[src/rtl/tron_fb_pkg.sv]
// Shared constants, colour names, FSM states and request payload for the frame writer.
package tron_fb_pkg;

  localparam int unsigned FB_W     = 640;
  localparam int unsigned FB_H     = 480;
  localparam int unsigned FB_WORDS = FB_W / 2 * FB_H;
  localparam int unsigned ADDR_W   = 19;
  localparam int unsigned COORD_W  = 10;
  localparam int unsigned COLOR_W  = 4;
  localparam int unsigned DATA_W   = 16;
  localparam int unsigned DROP_W   = 8;

  typedef enum logic [COLOR_W-1:0] {
    BLACK      = 4'h0,
    RED_TRAIL  = 4'h3,
    RED_HEAD   = 4'h4,
    BLUE_TRAIL = 4'h5,
    BLUE_HEAD  = 4'h6,
    WALL       = 4'h8,
    BIKE_KEY   = 4'hF
  } color_e;

  typedef enum logic {
    IDLE,
    CLEAR
  } fw_state_e;

  // One queued pixel request: 24 bits {x, y, c}.
  typedef struct packed {
    logic [COORD_W-1:0] x;
    logic [COORD_W-1:0] y;
    logic [COLOR_W-1:0] c;
  } fw_req_t;

  // A word covers two horizontally adjacent pixels, both painted with c.
  function automatic logic [DATA_W-1:0] pack_word(input logic [COLOR_W-1:0] c);
    return {4'h0, c, 4'h0, c};
  endfunction

endpackage

[src/rtl/fw_req_fifo.sv]
// Request FIFO for the frame writer.
// Ports: clk, reset (sync, active-high), push/din, pop/dout (head, valid when !empty),
//        full/empty (registered flags). Push when full and pop when empty are ignored.
module fw_req_fifo
  import tron_fb_pkg::*;
#(
  parameter int unsigned DEPTH = 4
) (
  input  logic    clk,
  input  logic    reset,
  input  logic    push,
  input  fw_req_t din,
  input  logic    pop,
  output fw_req_t dout,
  output logic    full,
  output logic    empty
);

  localparam int unsigned PTR_W = $clog2(DEPTH);
  localparam int unsigned CNT_W = PTR_W + 1;

  fw_req_t            mem [DEPTH];
  logic [PTR_W-1:0]   wr_ptr;
  logic [PTR_W-1:0]   rd_ptr;
  logic [CNT_W-1:0]   count;
  logic [CNT_W-1:0]   count_next;
  logic               do_push;
  logic               do_pop;

  assign do_push = push && !full;
  assign do_pop  = pop && !empty;
  assign dout    = mem[rd_ptr];

  // Occupancy after this cycle's accepted push/pop.
  always_comb begin
    count_next = count;
    if (do_push && !do_pop) begin
      count_next = count + CNT_W'(1);
    end else if (do_pop && !do_push) begin
      count_next = count - CNT_W'(1);
    end
  end

  // Pointers and flags; pointers wrap naturally since DEPTH is a power of 2.
  always_ff @(posedge clk) begin
    if (reset) begin
      wr_ptr <= '0;
      rd_ptr <= '0;
      count  <= '0;
      full   <= 1'b0;
      empty  <= 1'b1;
    end else begin
      if (do_push) wr_ptr <= wr_ptr + PTR_W'(1);
      if (do_pop)  rd_ptr <= rd_ptr + PTR_W'(1);
      count <= count_next;
      full  <= (count_next == CNT_W'(DEPTH));
      empty <= (count_next == '0);
    end
  end

  // Storage needs no reset; empty guards the head.
  always_ff @(posedge clk) begin
    if (do_push) mem[wr_ptr] <= din;
  end

endmodule

[src/rtl/frame_writer.sv]
// Write side of the colour-enum frame buffer: turns queued pixel requests into
// frameRAM word writes and can sweep the whole buffer with a clear colour.
// Ports: Clk, Reset (sync, active-high); clear_start/clear_color start a clear;
//        req_valid/req_ready/req_x/req_y/req_color pixel request handshake;
//        write_address/Data_In/WE registered frameRAM write port;
//        clearing (sweep active), clear_done (1-cycle pulse), drop_count (saturating).
// The row stride is the fixed 320-word shift-add, so FB_W is expected to stay 640;
// FB_H may be reduced for smaller buffers.
module frame_writer #(
  parameter int unsigned FIFO_DEPTH = 4,
  parameter int unsigned FB_W       = tron_fb_pkg::FB_W,
  parameter int unsigned FB_H       = tron_fb_pkg::FB_H,
  parameter int unsigned FB_WORDS   = FB_W / 2 * FB_H
) (
  input  logic                             Clk,
  input  logic                             Reset,
  input  logic                             clear_start,
  input  logic [tron_fb_pkg::COLOR_W-1:0]  clear_color,
  input  logic                             req_valid,
  output logic                             req_ready,
  input  logic [tron_fb_pkg::COORD_W-1:0]  req_x,
  input  logic [tron_fb_pkg::COORD_W-1:0]  req_y,
  input  logic [tron_fb_pkg::COLOR_W-1:0]  req_color,
  output logic [tron_fb_pkg::ADDR_W-1:0]   write_address,
  output logic [tron_fb_pkg::DATA_W-1:0]   Data_In,
  output logic                             WE,
  output logic                             clearing,
  output logic                             clear_done,
  output logic [tron_fb_pkg::DROP_W-1:0]   drop_count
);

  import tron_fb_pkg::*;

  fw_state_e           state_q, state_d;
  logic                we_q, we_d;
  logic [ADDR_W-1:0]   addr_q, addr_d;
  logic [DATA_W-1:0]   data_q, data_d;
  logic                clearing_q, clearing_d;
  logic                done_q, done_d;
  logic [ADDR_W-1:0]   cnt_q, cnt_d;
  logic [COLOR_W-1:0]  cc_q, cc_d;
  logic [DROP_W-1:0]   drop_q, drop_d;

  fw_req_t             push_req;
  fw_req_t             head;
  logic                fifo_full;
  logic                fifo_empty;
  logic                pop;
  logic                in_range;
  logic [ADDR_W-1:0]   pix_addr;

  assign push_req = '{x: req_x, y: req_y, c: req_color};
  assign req_ready = !fifo_full;

  fw_req_fifo #(.DEPTH(FIFO_DEPTH)) u_fifo (
    .clk   (Clk),
    .reset (Reset),
    .push  (req_valid && !fifo_full),
    .din   (push_req),
    .pop   (pop),
    .dout  (head),
    .full  (fifo_full),
    .empty (fifo_empty)
  );

  // Range check and word address of the FIFO head: x/2 + y*320.
  assign in_range = (head.x < COORD_W'(FB_W)) && (head.y < COORD_W'(FB_H));
  assign pix_addr = ADDR_W'(head.x >> 1) + (ADDR_W'(head.y) << 8) + (ADDR_W'(head.y) << 6);

  // Next state and next value of every registered output.
  always_comb begin
    state_d    = state_q;
    we_d       = 1'b0;
    addr_d     = addr_q;
    data_d     = data_q;
    clearing_d = clearing_q;
    done_d     = 1'b0;
    cnt_d      = cnt_q;
    cc_d       = cc_q;
    drop_d     = drop_q;
    pop        = 1'b0;

    case (state_q)
      IDLE: begin
        // The final sweep write is on the port this cycle; end the sweep status next cycle.
        if (clearing_q) begin
          clearing_d = 1'b0;
          done_d     = 1'b1;
        end
        if (!fifo_empty) begin
          pop = 1'b1;
          if (in_range) begin
            we_d   = 1'b1;
            addr_d = pix_addr;
            data_d = pack_word(head.c);
          end else if (drop_q != '1) begin
            drop_d = drop_q + DROP_W'(1);
          end
        end
        if (clear_start) begin
          state_d    = CLEAR;
          cc_d       = clear_color;
          cnt_d      = '0;
          clearing_d = 1'b1;
        end
      end

      CLEAR: begin
        we_d   = 1'b1;
        addr_d = cnt_q;
        data_d = pack_word(cc_q);
        cnt_d  = cnt_q + ADDR_W'(1);
        if (cnt_q == ADDR_W'(FB_WORDS - 1)) begin
          state_d = IDLE;
        end
      end

      default: state_d = IDLE;
    endcase
  end

  // State and output registers.
  always_ff @(posedge Clk) begin
    if (Reset) begin
      state_q    <= IDLE;
      we_q       <= 1'b0;
      addr_q     <= '0;
      data_q     <= '0;
      clearing_q <= 1'b0;
      done_q     <= 1'b0;
      cnt_q      <= '0;
      cc_q       <= '0;
      drop_q     <= '0;
    end else begin
      state_q    <= state_d;
      we_q       <= we_d;
      addr_q     <= addr_d;
      data_q     <= data_d;
      clearing_q <= clearing_d;
      done_q     <= done_d;
      cnt_q      <= cnt_d;
      cc_q       <= cc_d;
      drop_q     <= drop_d;
    end
  end

  assign WE            = we_q;
  assign write_address = addr_q;
  assign Data_In       = data_q;
  assign clearing      = clearing_q;
  assign clear_done    = done_q;
  assign drop_count    = drop_q;

endmodule

[config.mk]
export PLATFORM = ihp-sg13g2
export DESIGN_NAME = frame_writer
export DESIGN_NICKNAME = d
export VERILOG_FILES = /design/src/rtl/tron_fb_pkg.sv /design/src/rtl/fw_req_fifo.sv /design/src/rtl/frame_writer.sv
export SDC_FILE = /design/constraint.sdc
export NUM_CORES = 1
export LEC_CHECK = 0
export BUFFER_PORTS_ARGS = -buffer_cell sg13g2_buf_2
export CAP_MARGIN = 20
export CORE_ASPECT_RATIO = 1.1
export CORE_MARGIN = 24
export CORE_UTILIZATION = 54
export DETAILED_ROUTE_END_ITERATION = 7
export GPL_TIMING_DRIVEN = 0
export PLACE_DENSITY_LB_ADDON = 0.3
export SYNTH_ARGS = -nofsm -noshare
export SYNTH_HDL_FRONTEND = slang
export SYNTH_SLANG_ARGS = --single-unit
[constraint.sdc]
create_clock -name Clk -period 1.8 [get_ports Clk]
set_input_delay 0.36 -clock Clk [delete_from_list [all_inputs] [get_ports Clk]]
set_output_delay 0.36 -clock Clk [all_outputs]
set_load 0.01 [all_outputs]
[ihp-sg13g2_excerpts/config.mk]
# Some lines of ihp-sg13g2/config.mk
# The design's config.mk overrides what is set with ?=.
export DONT_USE_CELLS += \
sg13g2_lgcp_1 \
sg13g2_sighold \
sg13g2_slgcp_1 \
sg13g2_dfrbp_2
export IO_PLACER_V ?= Metal2
export IO_PLACER_H ?= Metal3
export MIN_ROUTING_LAYER    ?= Metal2
export MAX_ROUTING_LAYER    ?= Metal5
[ihp-sg13g2_excerpts/tech.lef]
# Some lines of ihp-sg13g2/lef/sg13g2_tech.lef
LAYER Metal1
  TYPE ROUTING ;
  DIRECTION HORIZONTAL ;
  PITCH 0.42 ;
  WIDTH 0.16 ;
END Metal1
LAYER Metal2
  TYPE ROUTING ;
  DIRECTION VERTICAL ;
  PITCH 0.48 ;
  WIDTH 0.20 ;
END Metal2
LAYER Metal3
  TYPE ROUTING ;
  DIRECTION HORIZONTAL ;
  PITCH 0.42 ;
  WIDTH 0.20 ;
END Metal3
LAYER Metal4
  TYPE ROUTING ;
  DIRECTION VERTICAL ;
  PITCH 0.48 ;
  WIDTH 0.20 ;
END Metal4
LAYER Metal5
  TYPE ROUTING ;
  DIRECTION HORIZONTAL ;
  PITCH 0.42 ;
  WIDTH 0.20 ;
END Metal5
# Some lines of ihp-sg13g2/lef/sg13g2_stdcell.lef
SITE CoreSite
  CLASS CORE ;
  SIZE 0.48 BY 3.78 ;
END CoreSite
[ihp-sg13g2_excerpts/setRC.tcl]
# Some lines of ihp-sg13g2/setRC.tcl
# Resistance in kohm and capacitance in pF, per um of wire. Final timing uses extracted values instead.
set_layer_rc -layer Metal2 -resistance 2.53519E-03 -capacitance 1.69121E-04
set_layer_rc -layer Metal3 -resistance 1.54329E-03 -capacitance 1.82832E-04
set_layer_rc -layer Metal4 -resistance 6.31424E-04 -capacitance 1.66454E-04
set_layer_rc -layer Metal5 -resistance 6.84051E-04 -capacitance 8.57431E-05
set_wire_rc -signal -resistance 2.07259E-03 -capacitance 1.73072E-04
set_wire_rc -clock -resistance 2.48603E-03 -capacitance 1.44812E-04
[ihp-sg13g2_excerpts/cells.lib]
/* An excerpt, not the whole library; the values are those that the flow read. It holds, for a
   selection of cell families, the type with the most total area after synthesis of the first run.
   Some cells of the worst setup path after layout of the first run are included. Some of that
   path's arcs have their delay table, in full. Other cells, attributes and tables are omitted. */
/* ihp-sg13g2/lib/sg13g2_stdcell_typ_1p20V_25C.lib */
library (sg13g2_stdcell_typ_1p20V_25C) {
  delay_model : table_lookup;
  capacitive_load_unit (1,pf);
  leakage_power_unit : "1pW";
  time_unit : "1ns";
  voltage_unit : "1V";
  input_threshold_pct_fall : 50;
  input_threshold_pct_rise : 50;
  nom_temperature : 25;
  nom_voltage : 1.2;
  output_threshold_pct_fall : 50;
  output_threshold_pct_rise : 50;
  slew_lower_threshold_pct_fall : 20;
  slew_lower_threshold_pct_rise : 20;
  slew_upper_threshold_pct_fall : 80;
  slew_upper_threshold_pct_rise : 80;
  operating_conditions (sg13g2_stdcell_typ_1p20V_25C) {
    process : 1;
    temperature : 25;
    voltage : 1.2;
  }
  lu_table_template (TIMING_DELAY_7x7ds1) {
    variable_1 : input_net_transition;
    variable_2 : total_output_net_capacitance;
  }
  cell (sg13g2_and2_2) {
    area : 10.8864;
    pin (X) {
      direction : "output";
      function : "(A*B)";
      timing () {
        related_pin : "B";
        timing_sense : positive_unate;
        timing_type : combinational;
        cell_rise (TIMING_DELAY_7x7ds1) {
          index_1 ("0.0186, 0.0966, 0.174, 0.3294, 0.6408, 1.263, 2.5074");
          index_2 ("0.001, 0.0468, 0.078, 0.1296, 0.216, 0.36, 0.6");
          values ( \
            "0.0863817, 0.164218, 0.208246, 0.280281, 0.400073, 0.599395, 0.931629", \
            "0.119986, 0.198528, 0.24261, 0.314469, 0.434329, 0.633674, 0.965843", \
            "0.144608, 0.224905, 0.269037, 0.341002, 0.460875, 0.660283, 0.993076", \
            "0.181627, 0.265615, 0.309697, 0.381248, 0.500942, 0.700111, 1.03208", \
            "0.235511, 0.327055, 0.370792, 0.442369, 0.561368, 0.760781, 1.09274", \
            "0.307934, 0.414085, 0.460001, 0.531162, 0.650285, 0.849322, 1.18049", \
            "0.403586, 0.532255, 0.582371, 0.656539, 0.775702, 0.97391, 1.30546" \
          );
        }
      }
    }
    pin (A) {
      direction : "input";
      capacitance : 0.00253864;
    }
    pin (B) {
      direction : "input";
      capacitance : 0.00255322;
    }
  }
  cell (sg13g2_buf_1) {
    area : 7.2576;
    pin (X) {
      direction : "output";
      function : "A";
      timing () {
        related_pin : "A";
        timing_sense : positive_unate;
        timing_type : combinational;
        cell_fall (TIMING_DELAY_7x7ds1) {
          index_1 ("0.0186, 0.0966, 0.174, 0.3294, 0.6408, 1.263, 2.5074");
          index_2 ("0.001, 0.0234, 0.039, 0.0648, 0.108, 0.18, 0.3");
          values ( \
            "0.0526983, 0.107891, 0.142774, 0.200168, 0.296146, 0.455843, 0.722237", \
            "0.0854813, 0.142136, 0.177085, 0.234525, 0.330515, 0.491617, 0.756459", \
            "0.105421, 0.163464, 0.198522, 0.256115, 0.352066, 0.511884, 0.778005", \
            "0.132725, 0.194589, 0.229552, 0.287209, 0.383192, 0.54323, 0.809102", \
            "0.16867, 0.237272, 0.27227, 0.32979, 0.425438, 0.585066, 0.851331", \
            "0.212305, 0.292907, 0.329177, 0.387075, 0.482603, 0.641712, 0.908017", \
            "0.262584, 0.362418, 0.402889, 0.463657, 0.559591, 0.719389, 0.985341" \
          );
        }
      }
    }
    pin (A) {
      direction : "input";
      capacitance : 0.00226339;
    }
  }
  cell (sg13g2_dfrbpq_1) {
    area : 48.9888;
    cell_leakage_power : 510.516;
    pin (Q) {
      direction : "output";
      function : "IQ";
    }
    pin (CLK) {
      direction : "input";
      capacitance : 0.00276968;
    }
    pin (D) {
      direction : "input";
      capacitance : 0.00141962;
    }
    pin (RESET_B) {
      direction : "input";
      capacitance : 0.00508666;
    }
    ff (IQ,IQN) {
      clear : "RESET_B'";
      clocked_on : "CLK";
      next_state : "D";
    }
  }
  cell (sg13g2_mux2_1) {
    area : 18.144;
    cell_leakage_power : 246.339;
    pin (X) {
      direction : "output";
      function : "(!S*A0)+(S*A1)";
    }
    pin (A0) {
      direction : "input";
      capacitance : 0.00278055;
    }
    pin (A1) {
      direction : "input";
      capacitance : 0.00288461;
    }
    pin (S) {
      direction : "input";
      capacitance : 0.00505031;
    }
  }
  cell (sg13g2_nand3_1) {
    area : 9.072;
    pin (Y) {
      direction : "output";
      function : "!(A*B*C)";
      timing () {
        related_pin : "A";
        timing_sense : negative_unate;
        timing_type : combinational;
        cell_rise (TIMING_DELAY_7x7ds1) {
          index_1 ("0.0186, 0.0966, 0.174, 0.3294, 0.6408, 1.263, 2.5074");
          index_2 ("0.001, 0.0234, 0.039, 0.0648, 0.108, 0.18, 0.3");
          values ( \
            "0.0256186, 0.0893872, 0.132626, 0.204086, 0.323584, 0.523091, 0.854981", \
            "0.0492942, 0.132368, 0.176997, 0.248766, 0.368561, 0.568178, 0.900278", \
            "0.0610425, 0.166523, 0.216295, 0.290763, 0.410918, 0.610094, 0.942383", \
            "0.0764684, 0.219743, 0.282208, 0.3685, 0.496372, 0.6983, 1.03041", \
            "0.093772, 0.296743, 0.380926, 0.493789, 0.64748, 0.868578, 1.20932", \
            "0.109851, 0.394886, 0.516224, 0.669968, 0.874703, 1.14801, 1.53438", \
            "0.116703, 0.512206, 0.685813, 0.909425, 1.19502, 1.56868, 2.06045" \
          );
        }
      }
    }
    pin (A) {
      direction : "input";
      capacitance : 0.00287977;
    }
    pin (B) {
      direction : "input";
      capacitance : 0.00300949;
    }
    pin (C) {
      direction : "input";
      capacitance : 0.00297917;
    }
  }
  cell (sg13g2_nor2_1) {
    area : 7.2576;
    cell_leakage_power : 82.9235;
    pin (Y) {
      direction : "output";
      function : "!(A+B)";
    }
    pin (A) {
      direction : "input";
      capacitance : 0.00304068;
    }
    pin (B) {
      direction : "input";
      capacitance : 0.00291906;
    }
  }
}
-- Cells and area after synthesis of the first run, for the excerpt's cell types
- cells by type (library cell ; count ; area (µm²)):
    dfrbpq_1 ; 161 ; 7887.2
    mux2_1 ; 95 ; 1723.7
    nor2_1 ; 75 ; 544.3
    buf_1 ; 54 ; 391.9
    nand3_1 ; 21 ; 190.5
    types not in the excerpt (31) ; 390 ; 4578.7
    total ; 796 ; 15316.3

-- Slew, load and delay along the final worst setup path of the first run
Extracted parasitics: loads include the wires, and delays are computed at the effective capacitance, not at the whole load.
- path type: reg-to-reg
- clock arrival at the launching flip-flop: 0.3679 ns
- arc by arc (library cell ; pins ; edges ; wire delay to the input (ns) ; slew at the input (ns) ; load (pF) ; arc delay (ns) ; arrival at the output (ns)):
    dfrbpq_2 ; CLK->Q ; rise->fall ; 0.0000 ; 0.0283 ; 0.0173 ; 0.1936 ; 0.5616
    buf_16 ; A->X ; fall->fall ; 0.0001 ; 0.0393 ; 0.0495 ; 0.0815 ; 0.6432
    buf_16 ; A->X ; fall->fall ; 0.0002 ; 0.0253 ; 0.0293 ; 0.0713 ; 0.7147
    buf_16 ; A->X ; fall->fall ; 0.0005 ; 0.0215 ; 0.0675 ; 0.0760 ; 0.7912
    buf_1 ; A->X ; fall->fall ; 0.0002 ; 0.0278 ; 0.0093 ; 0.0770 ; 0.8685
    mux4_1 ; S0->X ; fall->rise ; 0.0001 ; 0.0377 ; 0.0266 ; 0.2745 ; 1.1431
    buf_8 ; A->X ; rise->rise ; 0.0008 ; 0.1223 ; 0.0219 ; 0.1102 ; 1.2541
    nand4_1 ; B->Y ; rise->fall ; 0.0003 ; 0.0288 ; 0.0111 ; 0.1549 ; 1.4093
    nand3_1 ; A->Y ; fall->rise ; 0.0001 ; 0.1517 ; 0.0144 ; 0.1165 ; 1.5259
    buf_1 ; A->X ; rise->rise ; 0.0002 ; 0.0934 ; 0.0039 ; 0.0902 ; 1.6164
    and2_2 ; B->X ; rise->rise ; 0.0000 ; 0.0284 ; 0.0198 ; 0.1223 ; 1.7387
    and2_2 ; A->X ; rise->rise ; 0.0006 ; 0.0641 ; 0.0344 ; 0.1602 ; 1.8996
    nand4_1 ; A->Y ; rise->fall ; 0.0003 ; 0.0855 ; 0.0111 ; 0.1627 ; 2.0627
    xor2_1 ; B->X ; fall->fall ; 0.0002 ; 0.1563 ; 0.0098 ; 0.1536 ; 2.2164
    nor2_1 ; B->Y ; fall->rise ; 0.0002 ; 0.0946 ; 0.0037 ; 0.0750 ; 2.2915
- data arrival time: 2.2916 ns
- required time: 2.0430 ns
- slack: -0.2485 ns

==> flow_summary.toml, run 1 <==
[die]
io-pin-count = 79
initial_core_util = 0.5495
die_w_um = 208.6
die_h_um = 224.6
coreArea_sq_um = 27880
row_count = 46
num_tap_cells = 0
die_area_sq_um = 46860

[route]
vias = 7201
dr.pass1.iters = 4
wire_per_inst_um = 27.92
ant_nets = 0
wirelength_um = 33540
drtIter0Drc = 527
viasPerCell = 5.996
drc = 0

[grt]
grt_start_max_net_pins = 17
antenna_found_initial = 0
grt_pass1_vias = 6989
grt_pass1_wl_um = 49290
grt.overflow.total = 0
track_usage = 0.09212

[timing]
fin_skew_ns = 0.006969
maxSlewViolCount = 0
tightest_slew_ns = 0.4769
setup_slack_ns = -0.2485
finalCriticalPeriod_ns = 2.049
hold_viol = 0
setup_viol = 28
min_period_over_period = 1.138
drv_fanout = 1
max_slew_margin = 0.8098
rsz0062_at_grt = "true"
max_freq_ghz = 0.4882
tns_ns = -3.214

[logic_synthesis]
yosys_warnings = 1
ys_ff_latch = 161
synth-compound-area-share = 0.08168
netlist-cell-type-count = 36
netlist_area_sq_um = 15320
muxShareOfSynthArea = 0.1698
synth_seq_area_share = 0.5150
syn_area_per_cell_sq_um = 19.24
synth_comb_area_leader = "multiplexers"
synth-simple-area-share = 0.1480
synth_cells = 796
synthXorXnorAreaFrac = 0.03412

[final_layout]
drive_gt1_frac = 0.1882
multiInputGateArea_sq_um = 6873
layout_common_cells = "tiehi, dfrbpq_1, buf_1"
layout_commonest_cell = "tiehi"
nNetsFinal = 1234
regArea_sq_um = 7889
syn2layout_area_growth_pct = 32.22
diodes = 0
stdcell_count = 1201
fill_cells = 1147
post-route-util = 0.7265

[clocking]
clock-sinks = 161
cts_buffers = 49
clk_latency_ns = 0.37
cts_max_path_buffers = 3
clkTransAtPathRegs_ns = 0.03
h-tree-depth = 5
cts_root_buf = "buf_8"
cts_tree = "done"

[run_status]
violations = "fanout limit, setup timing"
status = "finished, violations left"

[worst_setup_path]
worst_ep_arrival_time_ns = 2.29
cp-end-kind = "register"
startpoint_type = "register"
cp.required_ns = 2.04
path_max_fanout = 8
path_class = "reg -> reg"

[flow_run]
maxCapViolations = 0

[power_and_ir_drop]
power_density_nw_per_um2 = 739.5
fin_total_pwr_mw = 14.98
p_leak_nw = 644.0
ir_worst_vdd_v = 0.009569

[placed_design]
post-place-ws_ns = -0.8936
dp.cells = 1070
port_buffers = 68
gp_congestion = 0.4655
dpl.hpwl_um = 23450

[worst_hold_path]
hold_start = "clear_color[2]"
hold_path_class = "in -> reg"
-- cells in the mapped netlist --
library cell | n | area (sq um)
dfrbpq_1 | 161 | 7887
mux2_1 | 95 | 1724
nor2_1 | 75 | 544.3
nand2_1 | 58 | 420.9
buf_1 | 54 | 391.9
a21oi_1 | 45 | 408.2
o21ai_1 | 38 | 344.7
a22oi_1 | 23 | 249.5
mux4_1 | 23 | 876.4
inv_1 | 21 | 114.3
nand3_1 | 21 | 190.5
xnor2_1 | 21 | 304.8
nor3_1 | 17 | 154.2
or2_1 | 16 | 145.2
xor2_1 | 15 | 217.7
nand2b_1 | 14 | 127.0
nor2b_1 | 14 | 127.0
a221oi_1 | 11 | 159.7
buf_2 | 11 | 99.79
nor4_1 | 11 | 119.8
and2_1 | 8 | 72.58
nand3b_1 | 8 | 101.6
nand4_1 | 8 | 87.09
a21o_1 | 7 | 88.91
and4_1 | 6 | 87.09
buf_8 | 4 | 94.35
buf_4 | 2 | 29.03
and3_1 | 1 | 12.70
buf_16 | 1 | 45.36
nor2_2 | 1 | 10.89
nor3_2 | 1 | 16.33
nor4_2 | 1 | 21.77
or3_1 | 1 | 12.70
or4_1 | 1 | 14.52
tiehi | 1 | 7.258
tielo | 1 | 7.258
-- timing repair --
item | in CTS | in global routing
hold buffers | 0 | 0
pin swaps | 51 | 48
setup endpoints to repair | 33 | 45
setup buffers | 56 | 39
cloned | 0 | 0
hold endpoints to repair | 0 | 0
resized for setup | 74 | 45
-- worst max-delay path, stage by stage (launching register included) --
cell      delay, ns
dfrbpq_2       0.19
buf_16         0.08
buf_16         0.07
buf_16         0.08
buf_1          0.08
mux4_1         0.27
buf_8          0.11
nand4_1        0.15
nand3_1        0.12
buf_1          0.09
and2_2         0.12
and2_2         0.16
nand4_1        0.16
xor2_1         0.15
nor2_1         0.07
-- where the power goes --
part,internal [mW],switching (mW)
Clock,2.63,1.22
Combinational,2.31,2.21
Sequential,6.22,0.384
Total,11.2,3.81
-- through the flow --
step / area (sq um) / hold WS, ns
floorplan: 16530 / 0.2785
global placement: 17150 / 0.2790
detailed placement: 17430 / 0.2849
CTS: 19700 / 0.1512
global route: 20250 / 0.1527
finish: 20250 / 0.1756
-- layout make-up --
type	instances	share of cell area
clock buffer	49	0.07427
buffer	61	0.03037
sequential	161	0.3895
multi-input combinational	540	0.3394
clock inverter	1	0.0002688
inverter	21	0.005734
timing repair buffer	199	0.09989
tie	169	0.06056
-- kinds of logic (layout without fill, tap and decap cells) --
kind of cell | Yosys count | after routing
other cells | 2 | 169
flops | 161 | 161
compound gates | 124 | 124
mux | 118 | 118
simple gates | 262 | 262
buf+inv | 93 | 331
xor+xnor | 36 | 36
-- flip-flops by register name, indices dropped and copies added, names as in the netlist, 2 cells and up, named ones only --
register       count
drop_count         8
cc_q               4
u_fifo.mem        92
Data_In            4
u_fifo.rd_ptr      2
write_address     19
cnt_q             19
u_fifo.wr_ptr      2
u_fifo.count       3
-- per-layer routing --
layer   vias to the layer above  routed length [um]  GRT usage
Metal1                     3597                   -          -
Metal2                     3259               17990     0.2440
Metal3                      341               13300     0.1336
Metal4                        4                2226   0.001477
Metal5                        -                  12          0
-- final timing paths --
path                        end  slack [ns]  cells after the start
setup / recovery  drop_count[3]       -0.25                     14
hold / removal          cc_q[2]        0.18                      3
setup reg to reg  drop_count[3]       -0.25                     14
hold reg to reg      clear_done        0.29                      2
Note: power is estimated with default switching activity, not from simulation.
==> run 2, diff against run 1 <==
--- a/config.mk
+++ b/config.mk
@@ -7,12 +7,13 @@
 export LEC_CHECK = 0
 export BUFFER_PORTS_ARGS = -buffer_cell sg13g2_buf_2
 export CAP_MARGIN = 20
-export CORE_ASPECT_RATIO = 1.1
+export CORE_ASPECT_RATIO = 1.4
 export CORE_MARGIN = 24
 export CORE_UTILIZATION = 54
 export DETAILED_ROUTE_END_ITERATION = 7
 export GPL_TIMING_DRIVEN = 0
 export PLACE_DENSITY_LB_ADDON = 0.3
+export SKIP_LAST_GASP = 1
 export SYNTH_ARGS = -nofsm -noshare
 export SYNTH_HDL_FRONTEND = slang
 export SYNTH_SLANG_ARGS = --single-unit
==> run 2 against run 1 <==
  * The flow still finishes with violations (fanout limit, setup timing)
  * Combinational power down 4%
  * Cell count is 0.58% lower
  * Hold slack improved by 0.0020 ns
  * Total power shrank 1.2%
  * Sequential share of layout area rose by 0.22 points
  * Setup slack improved by 0.014 ns
  * Count of clock-buffer cells in the layout unchanged
  * First-iteration DRC count grew 13%
  * Wire length grew 0.44%
  * Clock power about the same
  * Via count up 0.68%
  * Global-route usage is 0.067 points higher
  * Critical path type unchanged
==> flow_summary.toml, run 2 (synthesis gave the netlist of run 1 again) <==
[timing]
fin_skew_ns = 0.01841
setup_slack_ns = -0.2349
hold_viol = 0
max_freq_ghz = 0.4914
finalCriticalPeriod_ns = 2.035
drv_fanout = 1
min_period_over_period = 1.131
tightest_slew_ns = 0.4666
max_slew_margin = 0.8139
whs_ns = 0.1776
tns_ns = -3.638
maxSlewViolCount = 0
rsz0062_at_grt = "true"
setup_viol = 28

[route]
ant_nets = 0
drtIter0Drc = 597
dr.pass1.iters = 5
wirelength_um = 33680
drc = 0
wire_per_inst_um = 28.21
vias = 7250
viasPerCell = 6.072

[placed_design]
gp_congestion = 0.5094
post-place-ws_ns = -0.8776
dpl.hpwl_um = 23620
port_buffers = 68
dp.cells = 1070

[power_and_ir_drop]
power_frac_seq = 0.447
internal_power_mw = 11.05
power_density_nw_per_um2 = 734.5
ir_worst_vdd_v = 0.006740
power_frac_comb = 0.293
p_sw_frac = 0.2531
power_switching_mw = 3.745
power_frac_clock = 0.260
p_leak_nw = 646.6

[clocking]
clk_latency_ns = 0.37
h-tree-depth = 5
cts_root_buf = "buf_8"
cts_max_path_buffers = 3
clkTransAtPathRegs_ns = 0.03
clock-sinks = 161
cts_buffers = 49
cts_hold_buf = 0
cts_tree = "done"

[grt]
grt.overflow.total = 0
grt_pass1_vias = 6948
track_usage = 0.09279
grt_pass1_wl_um = 49720
grt_start_max_net_pins = 17
antenna_found_initial = 0

[die]
initial_core_util = 0.5485
num_tap_cells = 0
coreArea_sq_um = 27930
row_count = 52
die_h_um = 247.3
die_w_um = 190.3
io-pin-count = 79
die_area_sq_um = 47070

[worst_setup_path]
worst_ep_arrival_time_ns = 2.27
cp-end-kind = "register"
startpoint_type = "register"
cp.required_ns = 2.03
path_max_fanout = 8
path_class = "reg -> reg"

[final_layout]
drive_gt1_frac = 0.1868
largest_reg_flops = 92
layout_common_cells = "tiehi, dfrbpq_1, buf_1"
nNetsFinal = 1227
largest-register = "u_fifo.mem"
post-route-util = 0.7211
syn2layout_area_growth_pct = 31.47
diodes = 0
layout_commonest_cell = "tiehi"
stdcell_count = 1194

[worst_hold_path]
hold_path_class = "in -> reg"

[run_status]
violations = "fanout limit, setup timing"
status = "finished, violations left"

[flow_run]
maxCapViolations = 0
[run 2: cell types whose count changed in the layout (fill, tap and decap cells not counted), moves of 3 or more]
cell,change
nand2_1,+3
buf_1,-6
buf_2,+3
buf_8,-9
buf_4,+3
a21oi_2,+3
a21oi_1,-3
nand2_2,-3
[run 2: cell type report]
| class | count | area, sq um |
|---|---|---|
| Buffer | 62 | 600.6 |
| Timing Repair Buffer | 191 | 1943 |
| Clock buffer | 49 | 1504 |
| Tie cell | 169 | 1227 |
| Clock inverter | 1 | 5.443 |
| Sequential cell | 161 | 7889 |
| Fill cell | 1176 | 7789 |
| Inverter | 21 | 117.9 |
| Multi-Input combinational cell | 540 | 6851 |
[run 2: power groups by stage]
stage / Combinational (mW) / Clock (mW) / Sequential [mW]
after floorplan: 2.62 / 0 / 6.50
after global placement: 3.32 / 0 / 6.60
after detailed placement: 3.48 / 0 / 6.63
after CTS: 3.92 / 3.85 / 6.60
after global routing: 4.68 / 4.04 / 6.69
final: 4.34 / 3.84 / 6.62
[run 2: final timing paths]
check | from | to | slack (ns) | cells after the start
setup / recovery | register | Data_In[8] | -0.23 | 15
hold reg to reg | clearing | clear_done | 0.30 | 2
setup reg to reg | register | Data_In[8] | -0.23 | 15
hold / removal | clear_color[1] | cc_q[1] | 0.18 | 3
[run 2: routing by layer]
metal / wire length (um) / vias to the layer above / track usage
Metal1: - / 3576 / -
Metal2: 18020 / 3290 / 0.2497
Metal3: 12870 / 378 / 0.1276
Metal4: 2769 / 6 / 0.008177
Metal5: 18 / - / 0
[run 2: metrics by stage]
| step | power [mW] | instance area [sq um] |
|---|---|---|
| CTS | 14.37 | 19560 |
| global placement | 9.914 | 17150 |
| floorplan | 9.120 | 16530 |
| detailed placement | 10.10 | 17430 |
| global route | 15.41 | 20140 |
| finish | 14.79 | 20140 |
[run 2: critical path, stage by stage, from the launching register on]
cell and delay [ns]:
dfrbpq_2 0.20, buf_16 0.08, buf_16 0.07, buf_16 0.08, buf_16 0.07, mux4_1 0.26, buf_8 0.11, nand4_1 0.06
nand3_1 0.23, o21ai_1 0.23, buf_1 0.12, buf_2 0.09, buf_8 0.09, buf_1 0.08, nor2_2 0.04, nor4_2 0.09
[run 2: timing repair]
action                                  in CTS  in global routing
endpoints found under the setup margin      33                 48
setup buffers                               52                 41
resized for setup                           56                 55
pin swaps                                   46                 58
